This design was run with a modified .lib file in place of the original IHP SG13G2 PDK's. Gate delays, capacitances and power were changed (see the excerpt below), so these are not the results of the original IHP SG13G2. The PDK's .lef, .gds and wire RC files are unchanged.

<file path="config.mk">
export PLATFORM = ihp-sg13g2
export DESIGN_NAME = freq_peak_reader_flat
export DESIGN_NICKNAME = d
export VERILOG_FILES = /design/src/rtl/freq_peak_reader_if.sv /design/src/rtl/freq_peak_reader.sv /design/src/flat_wrapper.sv
export SDC_FILE = /design/constraint.sdc
export NUM_CORES = 1
export LEC_CHECK = 0
export ABC_AREA = 1
export BUFFER_PORTS_ARGS = -buffer_cell sg13g2_buf_2
export CORE_MARGIN = 20
export CORE_UTILIZATION = 25
export CTS_CLUSTER_DIAMETER = 100
export DETAILED_ROUTE_END_ITERATION = 6
export GPL_TIMING_DRIVEN = 0
export LIB_FILES = /design/modified/sg13g2_stdcell_typ_1p20V_25C.lib
export RECOVER_POWER = 25
export SYNTH_ARGS = -nofsm -noshare
export SYNTH_HDL_FRONTEND = slang
export SYNTH_SLANG_ARGS = --single-unit
export TNS_END_PERCENT = 50
</file>
<file path="constraint.sdc">
create_clock -name i_clk -period 4.2 [get_ports i_clk]
set_clock_uncertainty 0.1 [all_clocks]
set_input_delay 0.42 -clock i_clk [delete_from_list [all_inputs] [get_ports i_clk]]
set_output_delay 0.42 -clock i_clk [all_outputs]
set_load 0.02 [all_outputs]
</file>
<file path="src/rtl/freq_peak_reader_if.sv">
// Streaming FFT-frame sink plus valid/ack peak-result port for freq_peak_reader.
// The master side drives frames and acknowledges results. The slave side is the peak reader.
interface freq_peak_reader_if #(
  parameter int WIDTH  = 20,
  parameter int LENGTH = 2048
);
  localparam int BIN_W = $clog2(LENGTH / 2);

  logic                    sink_sop;
  logic                    sink_eop;
  logic                    sink_valid;
  logic signed [WIDTH-1:0] sink_re;
  logic signed [WIDTH-1:0] sink_im;

  logic                    result_valid;
  logic                    result_ack;
  logic [BIN_W-1:0]        result_bin;
  logic signed [WIDTH-1:0] result_re;
  logic signed [WIDTH-1:0] result_im;
  logic [WIDTH:0]          result_mag;

  modport master (
    output sink_sop, sink_eop, sink_valid, sink_re, sink_im, result_ack,
    input  result_valid, result_bin, result_re, result_im, result_mag
  );

  modport slave (
    input  sink_sop, sink_eop, sink_valid, sink_re, sink_im, result_ack,
    output result_valid, result_bin, result_re, result_im, result_mag
  );
endinterface

</file>
<file path="src/rtl/freq_peak_reader.sv">
// Consumes one sop/eop-framed FFT frame and reports the largest |re|+|im| bin of the
// positive-frequency half through a held valid/ack result port.
module freq_peak_reader #(
  parameter int WIDTH   = 20,
  parameter int LENGTH  = 2048,
  parameter bit SKIP_DC = 1'b1
) (
  input  logic                  i_clk,
  input  logic                  i_reset,
  freq_peak_reader_if.slave     bus,
  output logic                  o_frame_error,
  output logic                  o_overrun
);
  localparam int HALF  = LENGTH / 2;
  localparam int BIN_W = $clog2(HALF);
  localparam int CNT_W = $clog2(LENGTH);
  localparam logic [CNT_W-1:0] LAST_BEAT = CNT_W'(LENGTH - 1);
  localparam logic [CNT_W-1:0] HALF_BEAT = CNT_W'(HALF);

  typedef enum logic [1:0] {
    S_IDLE    = 2'd0,
    S_CAPTURE = 2'd1,
    S_HOLD    = 2'd2
  } state_t;

  // The most negative input maps to 2^(WIDTH-1), which still fits unsigned WIDTH bits.
  function automatic logic [WIDTH-1:0] abs_val(input logic signed [WIDTH-1:0] v);
    if (v[WIDTH-1]) begin
      abs_val = (~v) + WIDTH'(1);
    end else begin
      abs_val = v;
    end
  endfunction

  function automatic logic [WIDTH:0] mag_of(input logic signed [WIDTH-1:0] re,
                                            input logic signed [WIDTH-1:0] im);
    mag_of = {1'b0, abs_val(re)} + {1'b0, abs_val(im)};
  endfunction

  state_t                  r_state;
  state_t                  w_state_next;
  logic [CNT_W-1:0]        r_beat;
  logic [BIN_W-1:0]        r_best_bin;
  logic signed [WIDTH-1:0] r_best_re;
  logic signed [WIDTH-1:0] r_best_im;
  logic [WIDTH:0]          r_best_mag;
  logic                    r_result_valid;
  logic [BIN_W-1:0]        r_result_bin;
  logic signed [WIDTH-1:0] r_result_re;
  logic signed [WIDTH-1:0] r_result_im;
  logic [WIDTH:0]          r_result_mag;
  logic                    r_frame_error;
  logic                    r_overrun;

  logic [WIDTH:0]          w_mag;
  logic                    w_sop_beat;
  logic                    w_start;
  logic                    w_advance;
  logic                    w_update;
  logic                    w_publish;
  logic                    w_clear;
  logic                    w_err;
  logic                    w_ovr;

  assign w_mag      = mag_of(bus.sink_re, bus.sink_im);
  assign w_sop_beat = bus.sink_valid & bus.sink_sop;

  always_ff @(posedge i_clk) begin
    if (i_reset) begin
      r_state <= S_IDLE;
    end else begin
      r_state <= w_state_next;
    end
  end

  // A sop beat that is also eop is a one-beat frame, so it is malformed rather than a start.
  always_comb begin
    w_state_next = r_state;
    w_start      = 1'b0;
    w_advance    = 1'b0;
    w_update     = 1'b0;
    w_publish    = 1'b0;
    w_clear      = 1'b0;
    w_err        = 1'b0;
    w_ovr        = 1'b0;
    case (r_state)
      S_IDLE: begin
        if (w_sop_beat) begin
          if (bus.sink_eop) begin
            w_err = 1'b1;
          end else begin
            w_start      = 1'b1;
            w_state_next = S_CAPTURE;
          end
        end else begin
          w_state_next = S_IDLE;
        end
      end
      S_CAPTURE: begin
        if (!bus.sink_valid) begin
          w_state_next = S_CAPTURE;
        end else if (bus.sink_sop) begin
          w_err = 1'b1;
          if (bus.sink_eop) begin
            w_state_next = S_IDLE;
          end else begin
            w_start      = 1'b1;
            w_state_next = S_CAPTURE;
          end
        end else if (r_beat == LAST_BEAT) begin
          if (bus.sink_eop) begin
            w_publish    = 1'b1;
            w_state_next = S_HOLD;
          end else begin
            w_err        = 1'b1;
            w_state_next = S_IDLE;
          end
        end else if (bus.sink_eop) begin
          w_err        = 1'b1;
          w_state_next = S_IDLE;
        end else begin
          w_advance = 1'b1;
          w_update  = (r_beat < HALF_BEAT) && (w_mag > r_best_mag);
        end
      end
      S_HOLD: begin
        if (bus.result_ack) begin
          w_clear = 1'b1;
          if (w_sop_beat && !bus.sink_eop) begin
            w_start      = 1'b1;
            w_state_next = S_CAPTURE;
          end else begin
            w_err        = w_sop_beat;
            w_state_next = S_IDLE;
          end
        end else if (w_sop_beat) begin
          w_ovr = 1'b1;
        end else begin
          w_state_next = S_HOLD;
        end
      end
      default: begin
        w_state_next = S_IDLE;
      end
    endcase
  end

  // Beat counter rests at zero whenever no frame is being captured.
  always_ff @(posedge i_clk) begin
    if (i_reset) begin
      r_beat <= {CNT_W{1'b0}};
    end else if (w_start) begin
      r_beat <= CNT_W'(1);
    end else if (w_advance) begin
      r_beat <= r_beat + CNT_W'(1);
    end else if (w_state_next != S_CAPTURE) begin
      r_beat <= {CNT_W{1'b0}};
    end else begin
      r_beat <= r_beat;
    end
  end

  // Strictly-greater update keeps the lowest bin on ties.
  always_ff @(posedge i_clk) begin
    if (i_reset) begin
      r_best_bin <= {BIN_W{1'b0}};
      r_best_re  <= {WIDTH{1'b0}};
      r_best_im  <= {WIDTH{1'b0}};
      r_best_mag <= {(WIDTH+1){1'b0}};
    end else if (w_start) begin
      r_best_bin <= {BIN_W{1'b0}};
      if (SKIP_DC) begin
        r_best_re  <= {WIDTH{1'b0}};
        r_best_im  <= {WIDTH{1'b0}};
        r_best_mag <= {(WIDTH+1){1'b0}};
      end else begin
        r_best_re  <= bus.sink_re;
        r_best_im  <= bus.sink_im;
        r_best_mag <= w_mag;
      end
    end else if (w_update) begin
      r_best_bin <= r_beat[BIN_W-1:0];
      r_best_re  <= bus.sink_re;
      r_best_im  <= bus.sink_im;
      r_best_mag <= w_mag;
    end else begin
      r_best_bin <= r_best_bin;
      r_best_re  <= r_best_re;
      r_best_im  <= r_best_im;
      r_best_mag <= r_best_mag;
    end
  end

  always_ff @(posedge i_clk) begin
    if (i_reset) begin
      r_result_valid <= 1'b0;
      r_result_bin   <= {BIN_W{1'b0}};
      r_result_re    <= {WIDTH{1'b0}};
      r_result_im    <= {WIDTH{1'b0}};
      r_result_mag   <= {(WIDTH+1){1'b0}};
    end else if (w_publish) begin
      r_result_valid <= 1'b1;
      r_result_bin   <= r_best_bin;
      r_result_re    <= r_best_re;
      r_result_im    <= r_best_im;
      r_result_mag   <= r_best_mag;
    end else if (w_clear) begin
      r_result_valid <= 1'b0;
    end else begin
      r_result_valid <= r_result_valid;
    end
  end

  always_ff @(posedge i_clk) begin
    if (i_reset) begin
      r_frame_error <= 1'b0;
      r_overrun     <= 1'b0;
    end else begin
      r_frame_error <= w_err;
      r_overrun     <= w_ovr;
    end
  end

  assign bus.result_valid = r_result_valid;
  assign bus.result_bin   = r_result_bin;
  assign bus.result_re    = r_result_re;
  assign bus.result_im    = r_result_im;
  assign bus.result_mag   = r_result_mag;
  assign o_frame_error    = r_frame_error;
  assign o_overrun        = r_overrun;
endmodule

</file>
<file path="src/flat_wrapper.sv">
// flat-port wrapper written by rule: the top's interface ports become plain ports
module freq_peak_reader_flat 
#(
  parameter int WIDTH   = 20,
  parameter int LENGTH  = 2048,
  parameter bit SKIP_DC = 1'b1
)
  (i_clk, i_reset, o_frame_error, o_overrun, bus_sink_sop, bus_sink_eop, bus_sink_valid, bus_sink_re, bus_sink_im, bus_result_ack, bus_result_valid, bus_result_bin, bus_result_re, bus_result_im, bus_result_mag);
  freq_peak_reader_if #(.WIDTH(WIDTH), .LENGTH(LENGTH)) bus_i ();
  input  logic i_clk;
  input  logic i_reset;
  output logic o_frame_error;
  output logic o_overrun;
  input wire logic [$bits(bus_i.sink_sop)-1:0] bus_sink_sop;
  input wire logic [$bits(bus_i.sink_eop)-1:0] bus_sink_eop;
  input wire logic [$bits(bus_i.sink_valid)-1:0] bus_sink_valid;
  input wire logic [$bits(bus_i.sink_re)-1:0] bus_sink_re;
  input wire logic [$bits(bus_i.sink_im)-1:0] bus_sink_im;
  input wire logic [$bits(bus_i.result_ack)-1:0] bus_result_ack;
  output wire logic [$bits(bus_i.result_valid)-1:0] bus_result_valid;
  output wire logic [$bits(bus_i.result_bin)-1:0] bus_result_bin;
  output wire logic [$bits(bus_i.result_re)-1:0] bus_result_re;
  output wire logic [$bits(bus_i.result_im)-1:0] bus_result_im;
  output wire logic [$bits(bus_i.result_mag)-1:0] bus_result_mag;
  assign bus_i.sink_sop = bus_sink_sop;
  assign bus_i.sink_eop = bus_sink_eop;
  assign bus_i.sink_valid = bus_sink_valid;
  assign bus_i.sink_re = bus_sink_re;
  assign bus_i.sink_im = bus_sink_im;
  assign bus_i.result_ack = bus_result_ack;
  assign bus_result_valid = bus_i.result_valid;
  assign bus_result_bin = bus_i.result_bin;
  assign bus_result_re = bus_i.result_re;
  assign bus_result_im = bus_i.result_im;
  assign bus_result_mag = bus_i.result_mag;
  freq_peak_reader #(.WIDTH(WIDTH), .LENGTH(LENGTH), .SKIP_DC(SKIP_DC)) u_core (.i_clk(i_clk), .i_reset(i_reset), .bus(bus_i), .o_frame_error(o_frame_error), .o_overrun(o_overrun));
endmodule
</file>
<file path="ihp-sg13g2_excerpts/config.mk">
# Excerpt of ihp-sg13g2/config.mk
# The design's config.mk overrides what is set with ?=.
export DONT_USE_CELLS += \
sg13g2_lgcp_1 \
sg13g2_sighold \
sg13g2_slgcp_1 \
sg13g2_dfrbp_2
export MIN_ROUTING_LAYER    ?= Metal2
export MAX_ROUTING_LAYER    ?= Metal5
</file>
<file path="ihp-sg13g2_excerpts/tech.lef">
# Excerpt of ihp-sg13g2/lef/sg13g2_tech.lef
LAYER Metal2
  TYPE ROUTING ;
  DIRECTION VERTICAL ;
  PITCH 0.48 ;
  WIDTH 0.20 ;
END Metal2
LAYER Metal3
  TYPE ROUTING ;
  DIRECTION HORIZONTAL ;
  PITCH 0.42 ;
  WIDTH 0.20 ;
END Metal3
LAYER Metal4
  TYPE ROUTING ;
  DIRECTION VERTICAL ;
  PITCH 0.48 ;
  WIDTH 0.20 ;
END Metal4
LAYER Metal5
  TYPE ROUTING ;
  DIRECTION HORIZONTAL ;
  PITCH 0.42 ;
  WIDTH 0.20 ;
END Metal5
# Excerpt of ihp-sg13g2/lef/sg13g2_stdcell.lef
SITE CoreSite
  CLASS CORE ;
  SIZE 0.48 BY 3.78 ;
END CoreSite
</file>
<file path="ihp-sg13g2_excerpts/setRC.tcl">
# Excerpt of ihp-sg13g2/setRC.tcl
# kohm/um and pF/um, for estimates until the routed wires are extracted.
set_layer_rc -layer Metal2 -resistance 2.53519E-03 -capacitance 1.69121E-04
set_layer_rc -layer Metal3 -resistance 1.54329E-03 -capacitance 1.82832E-04
set_layer_rc -layer Metal4 -resistance 6.31424E-04 -capacitance 1.66454E-04
set_layer_rc -layer Metal5 -resistance 6.84051E-04 -capacitance 8.57431E-05
set_wire_rc -signal -resistance 2.07259E-03 -capacitance 1.73072E-04
set_wire_rc -clock -resistance 2.48603E-03 -capacitance 1.44812E-04
</file>
<file path="ihp-sg13g2_excerpts/modified/cells.lib">
/* Modified .lib (not the original IHP SG13G2 values) */
/* An excerpt, not the whole library; the values are the modified ones that the flow read. Cells:
   for some kinds of gate, the type with the most instances after synthesis (run 1). Some cells of
   the worst setup path after layout (run 1) are included. Some of that path's arcs have their delay
   table, with only the index points near the path's slews and loads. Of an arc's conditions, only
   those that set its delay on the path are kept. Further tables are examples, with their first few
   index points only. Other cells, attributes and tables are omitted. */
/* /design/modified/sg13g2_stdcell_typ_1p20V_25C.lib (modified) */
library (sg13g2_stdcell_typ_1p20V_25C) {
  delay_model : table_lookup;
  capacitive_load_unit (1,pf);
  leakage_power_unit : "1pW";
  time_unit : "1ns";
  voltage_unit : "1V";
  nom_voltage : 1.2;
  power_lut_template (POWER_7x7ds1) {
    variable_1 : input_transition_time;
    variable_2 : total_output_net_capacitance;
  }
  lu_table_template (TIMING_DELAY_7x7ds1) {
    variable_1 : input_net_transition;
    variable_2 : total_output_net_capacitance;
  }
  power_lut_template (passive_POWER_7x1ds1) {
    variable_1 : input_transition_time;
  }
  cell (sg13g2_a21oi_1) {
    area : 9.072;
    cell_leakage_power : 169.426;
    pin (Y) {
      direction : "output";
      function : "!((A1*A2)+B1)";
    }
    pin (A1) {
      direction : "input";
      capacitance : 0.00298378;
      rise_capacitance : 0.00295606;
      fall_capacitance : 0.0030115;
    }
    pin (A2) {
      direction : "input";
      capacitance : 0.003019;
      rise_capacitance : 0.00306486;
      fall_capacitance : 0.00297313;
    }
    pin (B1) {
      direction : "input";
      capacitance : 0.00284951;
      rise_capacitance : 0.00291931;
      fall_capacitance : 0.00277971;
    }
  }
  cell (sg13g2_a22oi_1) {
    area : 10.8486;
    pin (Y) {
      direction : "output";
      function : "!((A1*A2)+(B1*B2))";
      timing () {
        related_pin : "B2";
        timing_sense : negative_unate;
        timing_type : combinational;
        when : "(A1 * !A2)";
        cell_rise (TIMING_DELAY_7x7ds1) {
          index_1 ("0.0186, 0.0966, 0.174");
          index_2 ("0.001, 0.0234");
          values ( \
            "0.0288373, 0.106962", \
            "0.0452638, 0.127825", \
            "0.0556961, 0.147718" \
          );
        }
      }
    }
    pin (A1) {
      direction : "input";
      capacitance : 0.00307257;
      rise_capacitance : 0.00304976;
      fall_capacitance : 0.00309538;
    }
    pin (A2) {
      direction : "input";
      capacitance : 0.00306473;
      rise_capacitance : 0.00311559;
      fall_capacitance : 0.00301389;
    }
    pin (B1) {
      direction : "input";
      capacitance : 0.00300749;
      rise_capacitance : 0.0031433;
      fall_capacitance : 0.00287169;
    }
    pin (B2) {
      direction : "input";
      capacitance : 0.00298524;
      rise_capacitance : 0.003048;
      fall_capacitance : 0.00292248;
    }
  }
  cell (sg13g2_and2_1) {
    area : 9.072;
    cell_leakage_power : 220.176;
    pin (X) {
      direction : "output";
      function : "(A*B)";
      timing () {
        related_pin : "A";
        timing_sense : positive_unate;
        timing_type : combinational;
        cell_rise (TIMING_DELAY_7x7ds1) {
          index_1 ("0.0186, 0.0966");
          index_2 ("0.001, 0.0234, 0.039");
          values ( \
            "0.0324858, 0.0661902, 0.0876046", \
            "0.0482587, 0.0824401, 0.103817" \
          );
        }
      }
    }
    pin (A) {
      direction : "input";
      capacitance : 0.00221203;
      rise_capacitance : 0.0022136;
      fall_capacitance : 0.00221044;
    }
    pin (B) {
      direction : "input";
      capacitance : 0.00220642;
      rise_capacitance : 0.00225286;
      fall_capacitance : 0.00215998;
    }
  }
  cell (sg13g2_buf_1) {
    area : 7.2576;
    cell_leakage_power : 168.785;
    pin (X) {
      direction : "output";
      function : "A";
    }
    pin (A) {
      direction : "input";
      capacitance : 0.00219549;
      rise_capacitance : 0.00222395;
      fall_capacitance : 0.00216703;
    }
  }
  cell (sg13g2_buf_8) {
    area : 23.5872;
    pin (X) {
      direction : "output";
      function : "A";
      timing () {
        related_pin : "A";
        timing_sense : positive_unate;
        timing_type : combinational;
        cell_rise (TIMING_DELAY_7x7ds1) {
          index_1 ("0.0186, 0.0966");
          index_2 ("0.001, 0.1872");
          values ( \
            "0.0519595, 0.119701", \
            "0.087121, 0.155956" \
          );
        }
      }
    }
    pin (A) {
      direction : "input";
      capacitance : 0.00830881;
      rise_capacitance : 0.00844758;
      fall_capacitance : 0.00817004;
    }
  }
  cell (sg13g2_dfrbpq_1) {
    area : 48.9888;
    cell_leakage_power : 428.833;
    pin (Q) {
      direction : "output";
      function : "IQ";
      timing () {
        related_pin : "CLK";
        timing_sense : non_unate;
        timing_type : rising_edge;
        cell_rise (TIMING_DELAY_7x7ds1) {
          index_1 ("0.0186, 0.0966");
          index_2 ("0.001, 0.0234, 0.039");
          values ( \
            "0.121923, 0.172814, 0.2066", \
            "0.151229, 0.202568, 0.236445" \
          );
        }
      }
    }
    pin (CLK) {
      direction : "input";
      capacitance : 0.00288047;
      rise_capacitance : 0.00308812;
      fall_capacitance : 0.0026382;
      internal_power () {
        rise_power (passive_POWER_7x1ds1) {
          index_1 ("0.0186, 0.0966");
          values ( \
            "0.0108259, 0.0104473" \
          );
        }
      }
    }
    pin (D) {
      direction : "input";
      capacitance : 0.0014764;
      rise_capacitance : 0.00146591;
      fall_capacitance : 0.00148691;
    }
    pin (RESET_B) {
      direction : "input";
      capacitance : 0.00529013;
      rise_capacitance : 0.00530045;
      fall_capacitance : 0.00528152;
    }
    ff (IQ,IQN) {
      clear : "RESET_B'";
      clocked_on : "CLK";
      next_state : "D";
    }
  }
  cell (sg13g2_inv_1) {
    area : 5.4432;
    cell_leakage_power : 69.9336;
    pin (Y) {
      direction : "output";
      function : "!(A)";
    }
    pin (A) {
      direction : "input";
      capacitance : 0.00235131;
      rise_capacitance : 0.00239374;
      fall_capacitance : 0.00230888;
    }
  }
  cell (sg13g2_inv_4) {
    area : 10.8864;
    pin (Y) {
      direction : "output";
      function : "!(A)";
      timing () {
        related_pin : "A";
        timing_sense : negative_unate;
        timing_type : combinational;
        cell_fall (TIMING_DELAY_7x7ds1) {
          index_1 ("0.0186, 0.0966");
          index_2 ("0.001, 0.0936");
          values ( \
            "0.0117105, 0.0519223", \
            "0.0230258, 0.0847274" \
          );
        }
      }
    }
    pin (A) {
      direction : "input";
      capacitance : 0.0092013;
      rise_capacitance : 0.00936629;
      fall_capacitance : 0.00903624;
    }
  }
  cell (sg13g2_nand2_1) {
    area : 7.2576;
    cell_leakage_power : 95.0574;
    pin (Y) {
      direction : "output";
      function : "!(A*B)";
    }
    pin (A) {
      direction : "input";
      capacitance : 0.00225103;
      rise_capacitance : 0.00228356;
      fall_capacitance : 0.00221849;
    }
    pin (B) {
      direction : "input";
      capacitance : 0.00232293;
      rise_capacitance : 0.0024149;
      fall_capacitance : 0.00223096;
    }
  }
  cell (sg13g2_nand3_1) {
    area : 9.072;
    pin (Y) {
      direction : "output";
      function : "!(A*B*C)";
      timing () {
        related_pin : "B";
        timing_sense : negative_unate;
        timing_type : combinational;
        cell_fall (TIMING_DELAY_7x7ds1) {
          index_1 ("0.0186, 0.0966, 0.174");
          index_2 ("0.001, 0.0234");
          values ( \
            "0.0442513, 0.156574", \
            "0.0658197, 0.185144", \
            "0.0800426, 0.211327" \
          );
        }
      }
    }
    pin (A) {
      direction : "input";
      capacitance : 0.00224622;
      rise_capacitance : 0.00227428;
      fall_capacitance : 0.00221816;
    }
    pin (B) {
      direction : "input";
      capacitance : 0.0023474;
      rise_capacitance : 0.00242963;
      fall_capacitance : 0.00226517;
    }
    pin (C) {
      direction : "input";
      capacitance : 0.00232375;
      rise_capacitance : 0.0024182;
      fall_capacitance : 0.00222931;
    }
  }
  cell (sg13g2_nor2_1) {
    area : 7.2576;
    cell_leakage_power : 106.142;
    pin (Y) {
      direction : "output";
      function : "!(A+B)";
      timing () {
        related_pin : "A";
        timing_sense : negative_unate;
        timing_type : combinational;
        cell_rise (TIMING_DELAY_7x7ds1) {
          index_1 ("0.0186, 0.0966");
          index_2 ("0.001, 0.0234, 0.039");
          values ( \
            "0.0213934, 0.0881877, 0.133975", \
            "0.0334614, 0.10406, 0.150002" \
          );
        }
      }
      internal_power () {
        related_pin : "B";
        rise_power (POWER_7x7ds1) {
          index_1 ("0.0186, 0.0966");
          index_2 ("0.001, 0.0234");
          values ( \
            "0.00182498, 0.00216632", \
            "0.00175682, 0.00195938" \
          );
        }
      }
    }
    pin (A) {
      direction : "input";
      capacitance : 0.00264539;
      rise_capacitance : 0.0026206;
      fall_capacitance : 0.00267019;
    }
    pin (B) {
      direction : "input";
      capacitance : 0.00253958;
      rise_capacitance : 0.00260371;
      fall_capacitance : 0.00247545;
    }
  }
  cell (sg13g2_nor2_2) {
    area : 10.8864;
    pin (Y) {
      direction : "output";
      function : "!(A+B)";
      timing () {
        related_pin : "B";
        timing_sense : negative_unate;
        timing_type : combinational;
        cell_fall (TIMING_DELAY_7x7ds1) {
          index_1 ("0.174, 0.3294");
          index_2 ("0.001, 0.0234, 0.039");
          values ( \
            "0.0247767, 0.0575606, 0.072167", \
            "0.0308948, 0.0766805, 0.0961579" \
          );
        }
      }
    }
    pin (A) {
      direction : "input";
      capacitance : 0.00504889;
      rise_capacitance : 0.00500911;
      fall_capacitance : 0.00508866;
    }
    pin (B) {
      direction : "input";
      capacitance : 0.00487576;
      rise_capacitance : 0.00500347;
      fall_capacitance : 0.00474803;
    }
  }
  cell (sg13g2_o21ai_1) {
    area : 9.072;
    cell_leakage_power : 105.111;
    pin (Y) {
      direction : "output";
      function : "!((A1+A2)*B1)";
      timing () {
        related_pin : "A1";
        timing_sense : negative_unate;
        timing_type : combinational;
        cell_rise (TIMING_DELAY_7x7ds1) {
          index_1 ("0.0186, 0.0966, 0.174");
          index_2 ("0.001, 0.0234");
          values ( \
            "0.0360944, 0.120759", \
            "0.0514881, 0.138257", \
            "0.0614974, 0.153233" \
          );
        }
      }
    }
    pin (A1) {
      direction : "input";
      capacitance : 0.00380985;
      rise_capacitance : 0.00391452;
      fall_capacitance : 0.00370518;
    }
    pin (A2) {
      direction : "input";
      capacitance : 0.00377488;
      rise_capacitance : 0.00398612;
      fall_capacitance : 0.00356364;
    }
    pin (B1) {
      direction : "input";
      capacitance : 0.00362688;
      rise_capacitance : 0.00372857;
      fall_capacitance : 0.00352519;
    }
  }
  cell (sg13g2_or2_1) {
    area : 9.072;
    cell_leakage_power : 182.683;
    pin (X) {
      direction : "output";
      function : "(A+B)";
      timing () {
        related_pin : "A";
        timing_sense : positive_unate;
        timing_type : combinational;
        cell_rise (TIMING_DELAY_7x7ds1) {
          index_1 ("0.0186, 0.0966, 0.174");
          index_2 ("0.001, 0.0234, 0.039");
          values ( \
            "0.038893, 0.0844153, 0.114384", \
            "0.064536, 0.110419, 0.140425", \
            "0.0810729, 0.127556, 0.157533" \
          );
        }
      }
    }
    pin (A) {
      direction : "input";
      capacitance : 0.00199969;
      rise_capacitance : 0.00199203;
      fall_capacitance : 0.00200733;
    }
    pin (B) {
      direction : "input";
      capacitance : 0.00186067;
      rise_capacitance : 0.00190266;
      fall_capacitance : 0.00181867;
    }
  }
  cell (sg13g2_tiehi) {
    area : 7.2576;
    cell_leakage_power : 44.1302;
    pin (L_HI) {
      direction : "output";
      function : "1";
    }
  }
  cell (sg13g2_xnor2_1) {
    area : 14.5152;
    cell_leakage_power : 262.935;
    pin (Y) {
      direction : "output";
      function : "!(A^B)";
      timing () {
        related_pin : "B";
        timing_sense : non_unate;
        timing_type : combinational;
        cell_rise (TIMING_DELAY_7x7ds1) {
          index_1 ("0.0186, 0.0966");
          index_2 ("0.001, 0.0234");
          values ( \
            "0.0263984, 0.100918", \
            "0.0422459, 0.121085" \
          );
        }
      }
      internal_power () {
        related_pin : "B";
        rise_power (POWER_7x7ds1) {
          index_1 ("0.0186, 0.0966");
          index_2 ("0.001, 0.0234");
          values ( \
            "0.00469325, 0.00467374", \
            "0.00449431, 0.00458732" \
          );
        }
      }
    }
    pin (A) {
      direction : "input";
      capacitance : 0.00590288;
      rise_capacitance : 0.00593773;
      fall_capacitance : 0.00586803;
    }
    pin (B) {
      direction : "input";
      capacitance : 0.00534273;
      rise_capacitance : 0.00536509;
      fall_capacitance : 0.00532036;
    }
  }
}
</file>
The following results are with the modified .lib, not the original.
---- Word level (Yosys, flattened, before mapping) ----
Index checks and enable logic that the tools add are counted.
word-level totals
  output and inout port bits .............. 74
  register bits after elaboration ......... 158
  bits of input ports ..................... 46
cells by class
  eq/ne operators ......................... 4
  magnitude comparators ................... 2
  muxes and demuxes ....................... 50
  $add $sub $neg .......................... 4
  reductions and logical operators ........ 9
  bitwise operators ....................... 4
operators by type and width
  operator               count
  $add 20x2->20 const B  2
  $mux 20                2
  $not 20->20            2
  $mux 1                 34
  $mux 11                2
  $add 20x20->21         1
  $gt 21x21->1           1
  $mux 2                 9
  $add 11x1->11 const B  1
  $eq 11x11->1 const B   1
  $lt 11x11->1 const B   1
  $pmux 1 s3             2
  $pmux 2 s3             1
  $reduce_bool 2->1      2
  $reduce_bool 3->1      1
  $reduce_or 3->1        1
  $eq 2x1->1 const B     1
  $eq 2x2->1 const B     1
  $logic_and 1x1->1      2
  $logic_not 2->1        1
  $ne 2x1->1 const B     1
  $reduce_or 2->1        1
  $and 1x1->1            1
  $logic_not 1->1        1
  $not 1->1              1

---- Logic depth before layout (Yosys ltp) ----
Gate-level depths: netlist (run 1).
  depth after elaboration ................. 11
  mapped depth ............................ 39
  mapped depth without buffers ............ 36

---- Worst setup path after synthesis (run 1) ----
Ideal clock, no wire load.
  path kind ............................... input to register
  start ................................... input bus_sink_im[0]
  end ..................................... register u_core.r_best_mag[19]
  arrival ................................. 1.645 ns
  setup slack ............................. 2.361 ns
  stages .................................. 32
  library setup time ...................... 0.093 ns
  cell sequence ........................... nor4_2 -> nand2_2 -> nor2_2 -> nand2_2 -> nor4_2 -> nand2_2 -> nor4_2 -> nand2_2 -> nor4_2 -> nand2_2 -> nor2_1 -> nor2b_1 -> nor3_2 -> nand2_1 -> nor2_1 -> nor2b_1 -> inv_1 -> nor3_1 -> inv_1 -> nor2_2 -> nand2_2 -> nor3_2 -> inv_1 -> nor2_1 -> nor2b_2 -> inv_4 -> buf_8 -> nor2_2 -> buf_16 -> buf_16 -> nor2_2 -> nor3_2
between the ends
  longest elaborated chain between the ends .. 11
ends and longest elaborated chain
  item                  RTL line                 RTL
  start, declared       flat_wrapper.sv:18       input wire logic [$bits(bus_i.sink_im)-1:0] bus_sink_im;
  $not 20->20           freq_peak_reader.sv:29   abs_val = (~v) + WIDTH'(1);
  $add 20x2->20         freq_peak_reader.sv:29
  $mux 20 *             freq_peak_reader.sv:28   if (v[WIDTH-1]) begin
  $add 20x20->21 *      freq_peak_reader.sv:37   mag_of = {1'b0, abs_val(re)} + {1'b0, abs_val(im)};
  $gt 21x21->1          freq_peak_reader.sv:123  w_update = (r_beat < HALF_BEAT) && (w_mag > r_best_mag);
  $logic_and 1x1->1     freq_peak_reader.sv:123
  $mux 1                freq_peak_reader.sv:118  end else if (bus.sink_eop) begin
  $mux 1                freq_peak_reader.sv:110  end else if (r_beat == LAST_BEAT) begin
  $mux 1                freq_peak_reader.sv:102  end else if (bus.sink_sop) begin
  $mux 1                freq_peak_reader.sv:100  if (!bus.sink_valid) begin
  $mux 1                freq_peak_reader.sv:86   case (r_state)
  end signal, assigned  freq_peak_reader.sv:169  r_best_mag <= {(WIDTH+1){1'b0}};
  end signal, assigned  freq_peak_reader.sv:175  r_best_mag <= {(WIDTH+1){1'b0}};
  end signal, assigned  freq_peak_reader.sv:179  r_best_mag <= w_mag;
  end, declared         freq_peak_reader.sv:46   logic [WIDTH:0] r_best_mag;
Mark *: on every way between the ends. The rest lies on a longest branch, timed or not.
A chain may end at the register's enable or synchronous reset.

---- Worst setup path in the final report (run 1) ----
  start ................................... input bus_sink_re[19]
  end ..................................... register u_core.r_best_mag[6]
between the ends
  longest elaborated chain between the ends .. 11
ends and longest elaborated chain
  item               RTL line                 RTL
  start, declared    flat_wrapper.sv:17       input wire logic [$bits(bus_i.sink_re)-1:0] bus_sink_re;
  $not 20->20        freq_peak_reader.sv:29
  $add 20x2->20      freq_peak_reader.sv:29
  $mux 20 *          freq_peak_reader.sv:28
  $add 20x20->21 *   freq_peak_reader.sv:37
  $gt 21x21->1       freq_peak_reader.sv:123
  $logic_and 1x1->1  freq_peak_reader.sv:123
  $mux 1             freq_peak_reader.sv:118
  $mux 1             freq_peak_reader.sv:110
  $mux 1             freq_peak_reader.sv:102
  $mux 1             freq_peak_reader.sv:100
  $mux 1             freq_peak_reader.sv:86
Marks and branches as above.

---- Cells and area after synthesis (run 1), for the excerpt's cell types ----
instances and area
  cell type                      count  area (µm²)
  nor2_1                         286    2,075.7
  dfrbpq_1                       158    7,740.2
  nor2_2                         79     860.0
  inv_1                          64     348.4
  xnor2_1                        43     624.2
  buf_1                          39     283.0
  a21oi_1                        33     299.4
  and2_1                         20     181.4
  nand2_1                        18     130.6
  a22oi_1                        11     119.3
  inv_4                          3      32.7
  or2_1                          3      27.2
  o21ai_1                        2      18.1
  buf_8                          1      23.6
  nand3_1                        1      9.1
  tiehi                          1      7.3
  types not in the excerpt (14)  369    4,465.2
  total                          1,131  17,245.5

---- Cell delays on the worst setup path of the routed design (run 1) ----
With extracted wires. A load is pins plus wire; the timer also models wire resistance, so a delay can differ from the table's value at that load.
launch
  path kind ............................... input to register
  arrival at the input port ............... 0.4200 ns
arcs
  cell type       pins    transitions  input wire delay (ns)  input transition (ns)  fanout  load (pF)  arc delay (ns)  arrival at the output (ns)
  buf_2           A->X    rise->rise   0.0004                 0.0008                 3       0.0209     0.0723          0.4926
  inv_4           A->Y    rise->fall   0.0003                 0.0481                 3       0.0086     0.0200          0.5130
  buf_1           A->X    fall->fall   0.0000                 0.0127                 8       0.0316     0.1148          0.6278
  nor2_1          A->Y    fall->rise   0.0002                 0.0960                 1       0.0059     0.0489          0.6770
  xnor2_1         B->Y    rise->rise   0.0000                 0.0366                 2       0.0211     0.0974          0.7744
  xor2_1          B->X    rise->rise   0.0005                 0.1105                 2       0.0104     0.0923          0.8673
  nor2b_1         B_N->Y  rise->rise   0.0001                 0.0627                 1       0.0079     0.0669          0.9343
  nor2b_2         A->Y    rise->fall   0.0001                 0.0430                 2       0.0162     0.0241          0.9585
  xnor2_1         B->Y    fall->rise   0.0002                 0.0209                 3       0.0199     0.0895          1.0482
  inv_1           A->Y    rise->fall   0.0004                 0.1053                 1       0.0038     0.0367          1.0854
  a22oi_1         B2->Y   fall->rise   0.0000                 0.0242                 2       0.0082     0.0553          1.1408
  nand3_1         B->Y    rise->fall   0.0000                 0.0644                 1       0.0033     0.0688          1.2096
  (+13 left out)  n/a     n/a          n/a                    n/a                    n/a     n/a        n/a             n/a
  inv_1           A->Y    rise->fall   0.0000                 0.0314                 1       0.0032     0.0207          1.7202
  nor2_1          B->Y    fall->rise   0.0000                 0.0134                 1       0.0102     0.0449          1.7651
  nor2b_2         A->Y    rise->fall   0.0002                 0.0506                 1       0.0098     0.0208          1.7861
  inv_4           A->Y    fall->rise   0.0001                 0.0164                 1       0.0091     0.0159          1.8021
  buf_8           A->X    rise->rise   0.0000                 0.0117                 2       0.0177     0.0548          1.8569
  buf_1           A->X    rise->rise   0.0003                 0.0202                 8       0.0767     0.2450          2.1022
  nor2_2          B->Y    rise->fall   0.0021                 0.2932                 1       0.0185     0.0628          2.1672
  buf_16          A->X    fall->fall   0.0002                 0.0468                 8       0.1625     0.0967          2.2640
  buf_16          A->X    fall->fall   0.0036                 0.0434                 3       0.0236     0.0734          2.3409
  buf_1           A->X    fall->fall   0.0004                 0.0197                 8       0.0567     0.1693          2.5106
  nor2_2          B->Y    fall->rise   0.0008                 0.1668                 1       0.0075     0.0456          2.5570
  nor3_2          C->Y    rise->fall   0.0001                 0.0364                 1       0.0035     0.0153          2.5724
end of the path
  arrival ................................. 2.5724 ns
  required time ........................... 4.3503 ns
  setup slack ............................. 1.7779 ns

The following results are with the modified .lib, not the original.
==> impl_metrics.toml, run 1 <==
[yosys]
ys_seq_elements = 158
synthCells = 1131
synthFlopType = "dfrbpq_1"
synth_top_area_cell = "dfrbpq_1"
yosysSeqAreaShare_pct = 44.9
synth_area_leaders = "dfrbpq_1 (45%), nor2_1 (12%), nor3_1 (9.2%)"
synth_common_cells = "nor2_1 (286), nor3_1 (174), dfrbpq_1 (158)"
ys_warn_count = 1
yosysMostFrequentCell = "nor2_1"
synth_cell_types = 30
netlist.area_leader.share_pct = 44.9
syn_avg_cell_area_sq_um = 15.2
netlist_area_sq_um = 17200

[sta]
setup_violations = 0
max_freq_ghz = 0.413
hold_violations = 0
drv_fanout = 1
worst_pin_slew_ns = 0.346
post-route-min-period_ns = 2.42
fin_setup_tns_ns = 0
slew_violations = 0
rsz0062_at_grt = "false"
max-slew-margin-rel_pct = 86.2
period_share_pct = 57.7

[cts]
clockBufferDepth = 3
cts_sinks = 158
cts_root_buf = "buf_8"
cts_made_buffers = 49
postCtsHoldBufs = 0
clk_latency_ns = 0.34
htreeDepth = 5
cts_tree = "built"
cts_resized = 0
clk_pin_slew_ns = 0.03
cts_setup_buffers = 0

[placement]
place_area_sq_um = 19900
gp_congestion = 0.512
port_buffers = 118
dp_cells = 1468
dpl.hpwl_mm = 33.8

[critical_path]
timing.rr.start = "u_core.r_beat[0]$_SDFFE_PP0P_"
worstPathRequired_ns = 4.35
crit_type = "in2reg"
critPathMaxFanout = 8
worst_path_most_repeated_cell = "inv_1"
cp_slowest_cell = "buf_1"
crit_start = "bus_sink_re[19]"
rr_endpoint = "u_core.bus.result_re[19]$_SDFFE_PP0P_"
r2r_slack_ns = 1.91
cp-end-kind = "register"
max_stage_delay_ns = 0.25
r2r_cells = 22
arrival_ns = 2.57
critPathLaunchType = "input port"

[hold_path]
hp-start = "u_core.r_beat[10]$_SDFFE_PP0P_"
hold_depth = 2
hold_class = "reg2reg"
min_to = "u_core.r_beat[10]$_SDFFE_PP0P_"

[outcome]
status = "complete, but fails checks"
failed_checks = "max-fanout violations"

[detailed_routing]
wl_per_cell_microns = 27.0
wl_mm = 41.0
dr_wl_metal4_mm = 1.83
drcViolationCount = 0
ant_nets = 0
wl_metal2_mm = 21.6
routed.top_layer = "Metal4"
viasPerCell = 5.46
drtIter0Drc = 480
vias = 8292
first_pass_iters = 4
wl_metal3_mm = 17.6

[global_routing]
grt_pass1_vias = 8724
grt_max_degree = 17
antenna_found_initial = 0
grt_use_total_pct = 5.89
grt_overflow = 0
grt_pass1_wl_mm = 61.2

[final_layout]
fin_area_sq_um = 21300
fin_cells = 1519
antennaDiodeCount = 0
drive_above_1_share_pct = 21.5
nets = 1565
area_growth_pct = 23.7

[floorplan]
start_util_pct = 25.6
die_w_microns = 303
core_sq_um = 67400
die_h_microns = 303
pin_count = 120
tap-cell-count = 0
std_cell_rows = 68
dieArea_sq_um = 91600

[pwr]
p_leak_nw = 2390
power.density_nw_per_um2 = 188
peakVddDrop_mv = 5.64

[flow_run]
maxCapViolCount = 0
==> power breakdown <==
group / internal (mW) / total (mW) / switching (mW)
sequential: 2.01 / 2.01 / 0.00317
clock: 1.15 / 1.66 / 0.514
combinational: 0.109 / 0.327 / 0.217
total: 3.26 / 4.00 / 0.735
==> through the flow <==
step	power [mW]	utilization (%)	setup WS, ns	hold WS, ns
final	4.00	31.7	1.78	0.0977
after global routing	4.13	31.7	1.57	0.108
after CTS	4.02	31.8	1.78	0.0823
after detailed placement	2.34	29.5	1.43	0.0958
after global placement	2.33	28.9	1.99	0.0893
after floorplan	2.25	-	2.36	0.0822
==> worst max-delay path: cells and delay by family <==
kind / cells / cell delay (ns)
compound gates: 1 / 0.06
buf+inv: 14 / 1.00
xor+xnor: 3 / 0.28
simple gates: 19 / 0.81
==> routing by layer <==
| metal | track usage, % | vias up |
|---|---|---|
| Metal3 | 9.20 | 169 |
| Metal2 | 14.5 | 3724 |
| Metal5 | 0 | - |
| Metal1 | - | 4399 |
| Metal4 | 0.425 | 0 |
==> final cells by class <==
class	instances	area [sq um]
Buffer	65	840
Clock buffer	51	1520
Fill cell	4507	46000
Inverter	67	381
Multi-Input combinational cell	840	8280
Sequential cell	158	7740
Tie cell	158	1150
Timing Repair Buffer	180	1420
==> worst max-delay path by stage <==
stage	cells after the start	to	slack, ns
5_1_grt	38	u_core.r_best_mag[15]$_SDFFE_PP0P_	1.57
3_5_place_dp	37	u_core.r_best_mag[12]$_SDFFE_PP0P_	1.43
3_3_place_gp	34	u_core.r_best_mag[13]$_SDFFE_PP0P_	1.99
6_report	37	u_core.r_best_mag[6]$_SDFFE_PP0P_	1.78
4_1_cts	37	u_core.r_best_mag[12]$_SDFFE_PP0P_	1.78
2_1_floorplan	32	u_core.r_best_mag[19]$_SDFFE_PP0P_	2.36
==> kinds of logic after synthesis <==
| logic type | share of synthesized area [%] |
|---|---|
| AOI/OAI and AO/OA | 2.53 |
| xor gates and xnor gates | 4.80 |
| buffers and inverters | 7.08 |
| DFF | 44.9 |
| other | 0.0421 |
| and+or+nand+nor | 40.7 |
==> layout by cell type (no fill, tap or decap), drive strengths merged <==
cell	netlist	routed
nand3	1	1
xnor2	43	43
nor3	254	254
nor2b	52	52
nand3b	1	1
xor2	14	14
and2	20	20
nor4	9	9
buf	65	296
nand2b	3	3
dfrbpq	158	158
tiehi	1	158
or2	3	3
a22oi	11	11
inv	67	67
nor2	365	365
a21oi	33	33
nand2	29	29
o21ai	2	2
==> state kept, by name, summed over array words and instances (netlist names) <==
signal and cells:
u_core.bus.result_bin 10, u_core.bus.result_im 20, u_core.bus.result_mag 21, u_core.bus.result_re 20, u_core.bus.result_valid 1, u_core.o_frame_error 1
u_core.o_overrun 1, u_core.r_beat 11, u_core.r_best_bin 10, u_core.r_best_im 20, u_core.r_best_mag 21, u_core.r_best_re 20
u_core.r_state 2
Note: power is estimated with default switching activity, not from simulation.
==> run 2: changes to the inputs <==
- ABC_AREA: 1 -> 0
- clock period: 4.2 -> 2.45 ns (I/O delays scaled with it)
The following results are with the modified .lib, not the original.
==> impl_metrics.toml, run 2 <==
[outcome]
status = "complete, but fails checks"
failed_checks = "max-fanout violations"

[yosys]
synth_area_leaders = "dfrbpq_1 (41%), a21oi_1 (9.2%), nand2_1 (7.3%)"
ys_seq_elements = 158
synth_cell_types = 37
ys_warn_count = 1
netlist_area_sq_um = 18900
synthFlopType = "dfrbpq_1"
synth_comb_area_leader = "simple AND/OR/NAND/NOR gates"
syn_avg_cell_area_sq_um = 14.2
netlist.area_leader.share_pct = 40.9
synth_top_area_cell = "dfrbpq_1"
synthCells = 1330
synth-simple-area-share_pct = 27.1
muxShareOfSynthArea_pct = 1.53
synth_common_cells = "a21oi_1 (191), nand2_1 (191), dfrbpq_1 (158)"
synth_compound_area_share_pct = 17.9
yosysSeqAreaShare_pct = 40.9
synth_xor_area_share_pct = 4.91

[global_routing]
grt_max_degree = 17
grt_pass1_vias = 10500
antenna_found_initial = 0
grt_use_total_pct = 6.69
grt_pass1_wl_mm = 76.6
grt_overflow = 0

[final_layout]
n_fill_cell = 4985
mostFrequentLayoutCells = "buf_1 (194), a21oi_1 (190), nand2_1 (188)"
nets = 1824
area_growth_pct = 26.4
multi_input_area_sq_um = 9770
final_common_cell = "buf_1"
register_area_sq_um = 7740
drive_above_1_share_pct = 11.4
antennaDiodeCount = 0
fin_area_sq_um = 23900

[cts]
clk_latency_ns = 0.35
cts_sinks = 158
clockBufferDepth = 3
clk_pin_slew_ns = 0.03
htreeDepth = 5
cts_root_buf = "buf_8"
cts_tree = "built"
cts_made_buffers = 49

[critical_path]
worstPathRequired_ns = 2.61
critPathMaxFanout = 8
max_stage_delay_ns = 0.16
crit_type = "in2reg"
cp-end-kind = "register"
r2r_slack_ns = 0.51
critPathLaunchType = "input port"
arrival_ns = 2.55
critPathTopFamily = "simple AND/OR/NAND/NOR gates"
worst-path-buf-inv = 9
timing.rr.start = "u_core.r_beat[0]$_SDFFE_PP0P_"
rr_endpoint = "u_core.bus.result_re[7]$_SDFFE_PP0P_"
cp_slowest_cell = "buf_1"
r2r_cells = 16

[sta]
max_freq_ghz = 0.417
worst_pin_slew_ns = 0.292
drv_fanout = 1
setup_violations = 0
hold_violations = 0
period_share_pct = 97.8
holdWs_ns = 0.0326
post-route-min-period_ns = 2.40
max-slew-margin-rel_pct = 88.3
slew_violations = 0

[detailed_routing]
routed.top_layer = "Metal5"
wl_mm = 51.5
drcViolationCount = 0
wl_metal3_mm = 23.5
wl_metal2_mm = 25.9
drtIter0Drc = 666
viasPerCell = 6.04
vias = 10700
ant_nets = 0
wl_per_cell_microns = 29.0
dr_wl_metal4_mm = 2.07
first_pass_iters = 5

[placement]
place_area_sq_um = 21600
gp_congestion = 0.503
port_buffers = 103
dpl.hpwl_mm = 41.5

[floorplan]
std_cell_rows = 72
core_sq_um = 74700
tap-cell-count = 0
pin_count = 120
start_util_pct = 25.3
die_w_microns = 315
die_h_microns = 315
dieArea_sq_um = 99300

[hold_path]
min_to = "u_core.r_best_re[3]$_SDFFE_PP0P_"
hp-start = "bus_sink_re[3]"
hold_class = "in2reg"
hold_depth = 3

[pwr]
power.density_nw_per_um2 = 299
peakVddDrop_mv = 6.52
finalPower_mw = 7.16
p_leak_nw = 2660

[flow_run]
maxCapViolCount = 0
==> run 2: logic make-up after synthesis <==
| group | after synthesis |
|---|---|
| other | 1 |
| DFF | 158 |
| muxes | 16 |
| buffers and inverters | 154 |
| xor gates and xnor gates | 64 |
| and+or+nand+nor | 587 |
| AOI/OAI and AO/OA | 350 |
==> run 2: stage by stage <==
step	setup WS, ns	instances	setup TNS [ns]	utilization, %
finish	0.0534	1778	0	32.0
global route	-0.0214	1778	-0.0215	32.0
CTS	0.00459	1758	0	31.7
detailed placement	-0.537	1669	-32.24	28.9
global placement	-0.142	1590	-6.19	28.1
floorplan	0.325	1487	0	-
==> run 2: report_power, final <==
part           internal (mW)  total [mW]  switching (mW)
combinational          0.287       0.831           0.543
clock                   1.97        2.89           0.919
sequential              3.43        3.44         0.00330
==> run 2: final cells by class <==
| cell class | instances | area share (%) |
|---|---|---|
| Clock buffer | 51 | 6.36 |
| Tie cell | 158 | 4.79 |
| Sequential cell | 158 | 32.4 |
| Multi-Input combinational cell | 1017 | 40.8 |
| Timing Repair Buffer | 241 | 9.55 |
| Buffer | 121 | 5.37 |
| Inverter | 32 | 0.728 |
==> run 2: worst register-to-register path, stage by stage (launching register included) <==
cell,delay (ns)
dfrbpq_1,0.13
buf_1,0.12
and3_1,0.08
and2_1,0.05
and2_1,0.05
and2_1,0.04
buf_1,0.09
and3_1,0.07
buf_1,0.10
and4_1,0.08
buf_1,0.11
and3_1,0.07
buf_1,0.24
buf_1,0.16
buf_1,0.19
nand2_1,0.13
a21oi_1,0.05
==> run 2: worst max path at each step <==
stage                    from  slack, ns  cells after the start                                 end
2_1_floorplan  bus_sink_re[2]       0.33                     23   u_core.r_best_mag[6]$_SDFFE_PP0P_
3_3_place_gp   bus_sink_re[1]      -0.14                     22    u_core.r_best_re[8]$_SDFFE_PP0P_
3_5_place_dp   bus_sink_re[1]      -0.54                     26    u_core.r_best_re[8]$_SDFFE_PP0P_
4_1_cts        bus_sink_re[1]      0.005                     25    u_core.r_best_im[7]$_SDFFE_PP0P_
5_1_grt        bus_sink_re[1]      -0.02                     26    u_core.r_best_re[8]$_SDFFE_PP0P_
6_report       bus_sink_re[1]       0.05                     25  u_core.r_best_mag[14]$_SDFFE_PP0P_
==> run 2: layer usage <==
| layer | track usage (%) | vias up |
|---|---|---|
| Metal5 | 0 | - |
| Metal4 | 0.0989 | 4 |
| Metal3 | 11.0 | 335 |
| Metal2 | 16.2 | 4945 |
| Metal1 | - | 5450 |
==> run 2: repair_timing <==
action                     4_1_cts  5_1_grt
gates cloned                     0        0
hold buffers                    34        1
setup buffers                    4       21
pin swaps                        5       17
hold endpoints to repair        32        1
gates resized for setup         11       43
setup endpoints to repair       62       67
==> run 3: changes to the inputs <==
- CORE_UTILIZATION: 25 -> 52
- PLACE_DENSITY: not set -> 0.73
The following results are with the modified .lib, not the original.
==> impl_metrics.toml, run 3 (synthesis results as in run 2) <==
[outcome]
status = "complete, but fails checks"
failed_checks = "max-fanout violations"

[critical_path]
worst-path-buf-inv = 11
cp_slowest_cell = "a221oi_1"
arrival_ns = 2.53
critPathMaxFanout = 8
critPathLaunchType = "input port"
worstPathRequired_ns = 2.59
r2r_cells = 16
cp.depth = 27
max_stage_delay_ns = 0.17
cp-end-kind = "register"
worst_path_most_repeated_cell = "buf_1"
critPathTopFamily = "buffers and inverters"
crit_type = "in2reg"

[final_layout]
n_fill_cell = 1825
fin_cells = 1784
area_growth_pct = 26.6
final_common_cell = "buf_1"
nets = 1830
drive_above_1_share_pct = 11.0
mostFrequentLayoutCells = "buf_1 (203), a21oi_1 (190), nand2_1 (190)"
utilization_pct = 67.9
antennaDiodeCount = 0

[sta]
setup_violations = 0
max_freq_ghz = 0.419
fin_ws_ns = 0.0644
drv_fanout = 1
slew_violations = 0
post-route-min-period_ns = 2.39
period_share_pct = 97.4
max-slew-margin-rel_pct = 87.3
worst_pin_slew_ns = 0.318
fin_setup_tns_ns = 0
hold_violations = 0

[hold_path]
hold_depth = 3
hold_class = "in2reg"

[global_routing]
top_usage_layer = "Metal2"
grt_pass1_vias = 10500
grt_use_total_pct = 11.8
grt_max_degree = 17
grt_use_metal4_pct = 0.350
grt_pass1_wl_mm = 73.3
grt_use_metal2_pct = 30.2
grt_overflow = 0
gr-usage-metal3_pct = 17.9
antenna_found_initial = 0

[cts]
clk_pin_slew_ns = 0.02
cts_tree = "built"
htreeDepth = 5
cts_root_buf = "buf_8"
cts_sinks = 158
cts_made_buffers = 49
clk_latency_ns = 0.34
clockBufferDepth = 3

[detailed_routing]
drtIter0Drc = 837
viasPerCell = 6.12
vias = 10900
ant_nets = 0
first_pass_iters = 5
wl_mm = 48.4
wl_per_cell_microns = 27.1
drcViolationCount = 0

[floorplan]
core_sq_um = 35300
die_h_microns = 231
pin_count = 120
start_util_pct = 53.6
std_cell_rows = 49
dieArea_sq_um = 53300
tap-cell-count = 0
die_w_microns = 231

[placement]
dpl.hpwl_mm = 37.8
port_buffers = 103
dp_slack_ns = -0.523
dp_cells = 1668
gp_congestion = 0.536

[pwr]
power.density_nw_per_um2 = 297
peakVddDrop_mv = 11.4
p_leak_nw = 792

[flow_run]
maxCapViolCount = 0
-- run 3: changes by cell type in the layout (fill, tap and decap cells not counted), moves of 2 or more --
cell     change
buf_2        -6
nand2_2      -2
buf_4        +4
buf_1        +9
nand2_1      +2
-- run 3: worst min-delay path, stage by stage --
cell,delay (ns)
buf_2,0.09
nand3_1,0.05
a21oi_1,0.04
-- run 3: area by class of cell --
class	count	area [sq um]	share of cell area [%]
Tie cell	158	1150	4.79
Buffer	122	1290	5.38
Multi-Input combinational cell	1017	9760	40.7
Inverter	32	174	0.727
Sequential cell	158	7740	32.3
Timing Repair Buffer	246	2330	9.71
Clock buffer	51	1520	6.35
-- run 3: power breakdown --
part / internal [mW] / switching (mW) / total, mW
logic: 0.283 / 0.543 / 0.826
registers: 3.44 / 0.00313 / 3.44
clock network: 1.97 / 0.892 / 2.86
total: 5.69 / 1.44 / 7.12
-- run 3: metal layers --
metal | up-vias | routed length [microns]
Metal1 | 5470 | -
Metal2 | 4990 | 24800
Metal3 | 449 | 20600
Metal4 | 6 | 2830
Metal5 | - | 142
-- run 3: metrics by stage --
stage | total power [mW] | instance area, sq um | hold slack (ns)
2_1_floorplan | 3.98 | 20100 | 0.0881
3_3_place_gp | 4.15 | 21000 | 0.101
3_5_place_dp | 4.20 | 21600 | 0.101
4_1_cts | 7.10 | 23800 | 0.00453
5_1_grt | 7.34 | 24000 | 0.00862
6_report | 7.12 | 24000 | 0.0182
-- run 3: path summary, 6_finish.rpt --
| check | slack, ns | end | start |
|---|---|---|---|
| max reg2reg | 0.54 | u_core.bus.result_mag[0]$_SDFFE_PP0P_ | u_core.r_beat[0]$_SDFFE_PP0P_ |
| max | 0.06 | u_core.r_best_re[7]$_SDFFE_PP0P_ | bus_sink_im[5] |
| min reg2reg | 0.11 | u_core.r_beat[10]$_SDFFE_PP0P_ | u_core.r_beat[10]$_SDFFE_PP0P_ |
| min | 0.02 | u_core.r_best_im[14]$_SDFFE_PP0P_ | bus_sink_im[14] |
-- run 3: what timing repair did --
action                                 CTS  global route
resized for setup                       10            41
setup buffers                           13            17
hold buffers                            35             0
pin swaps                                2            18
endpoints found under the hold margin   34             0
setup endpoints to repair               63            71
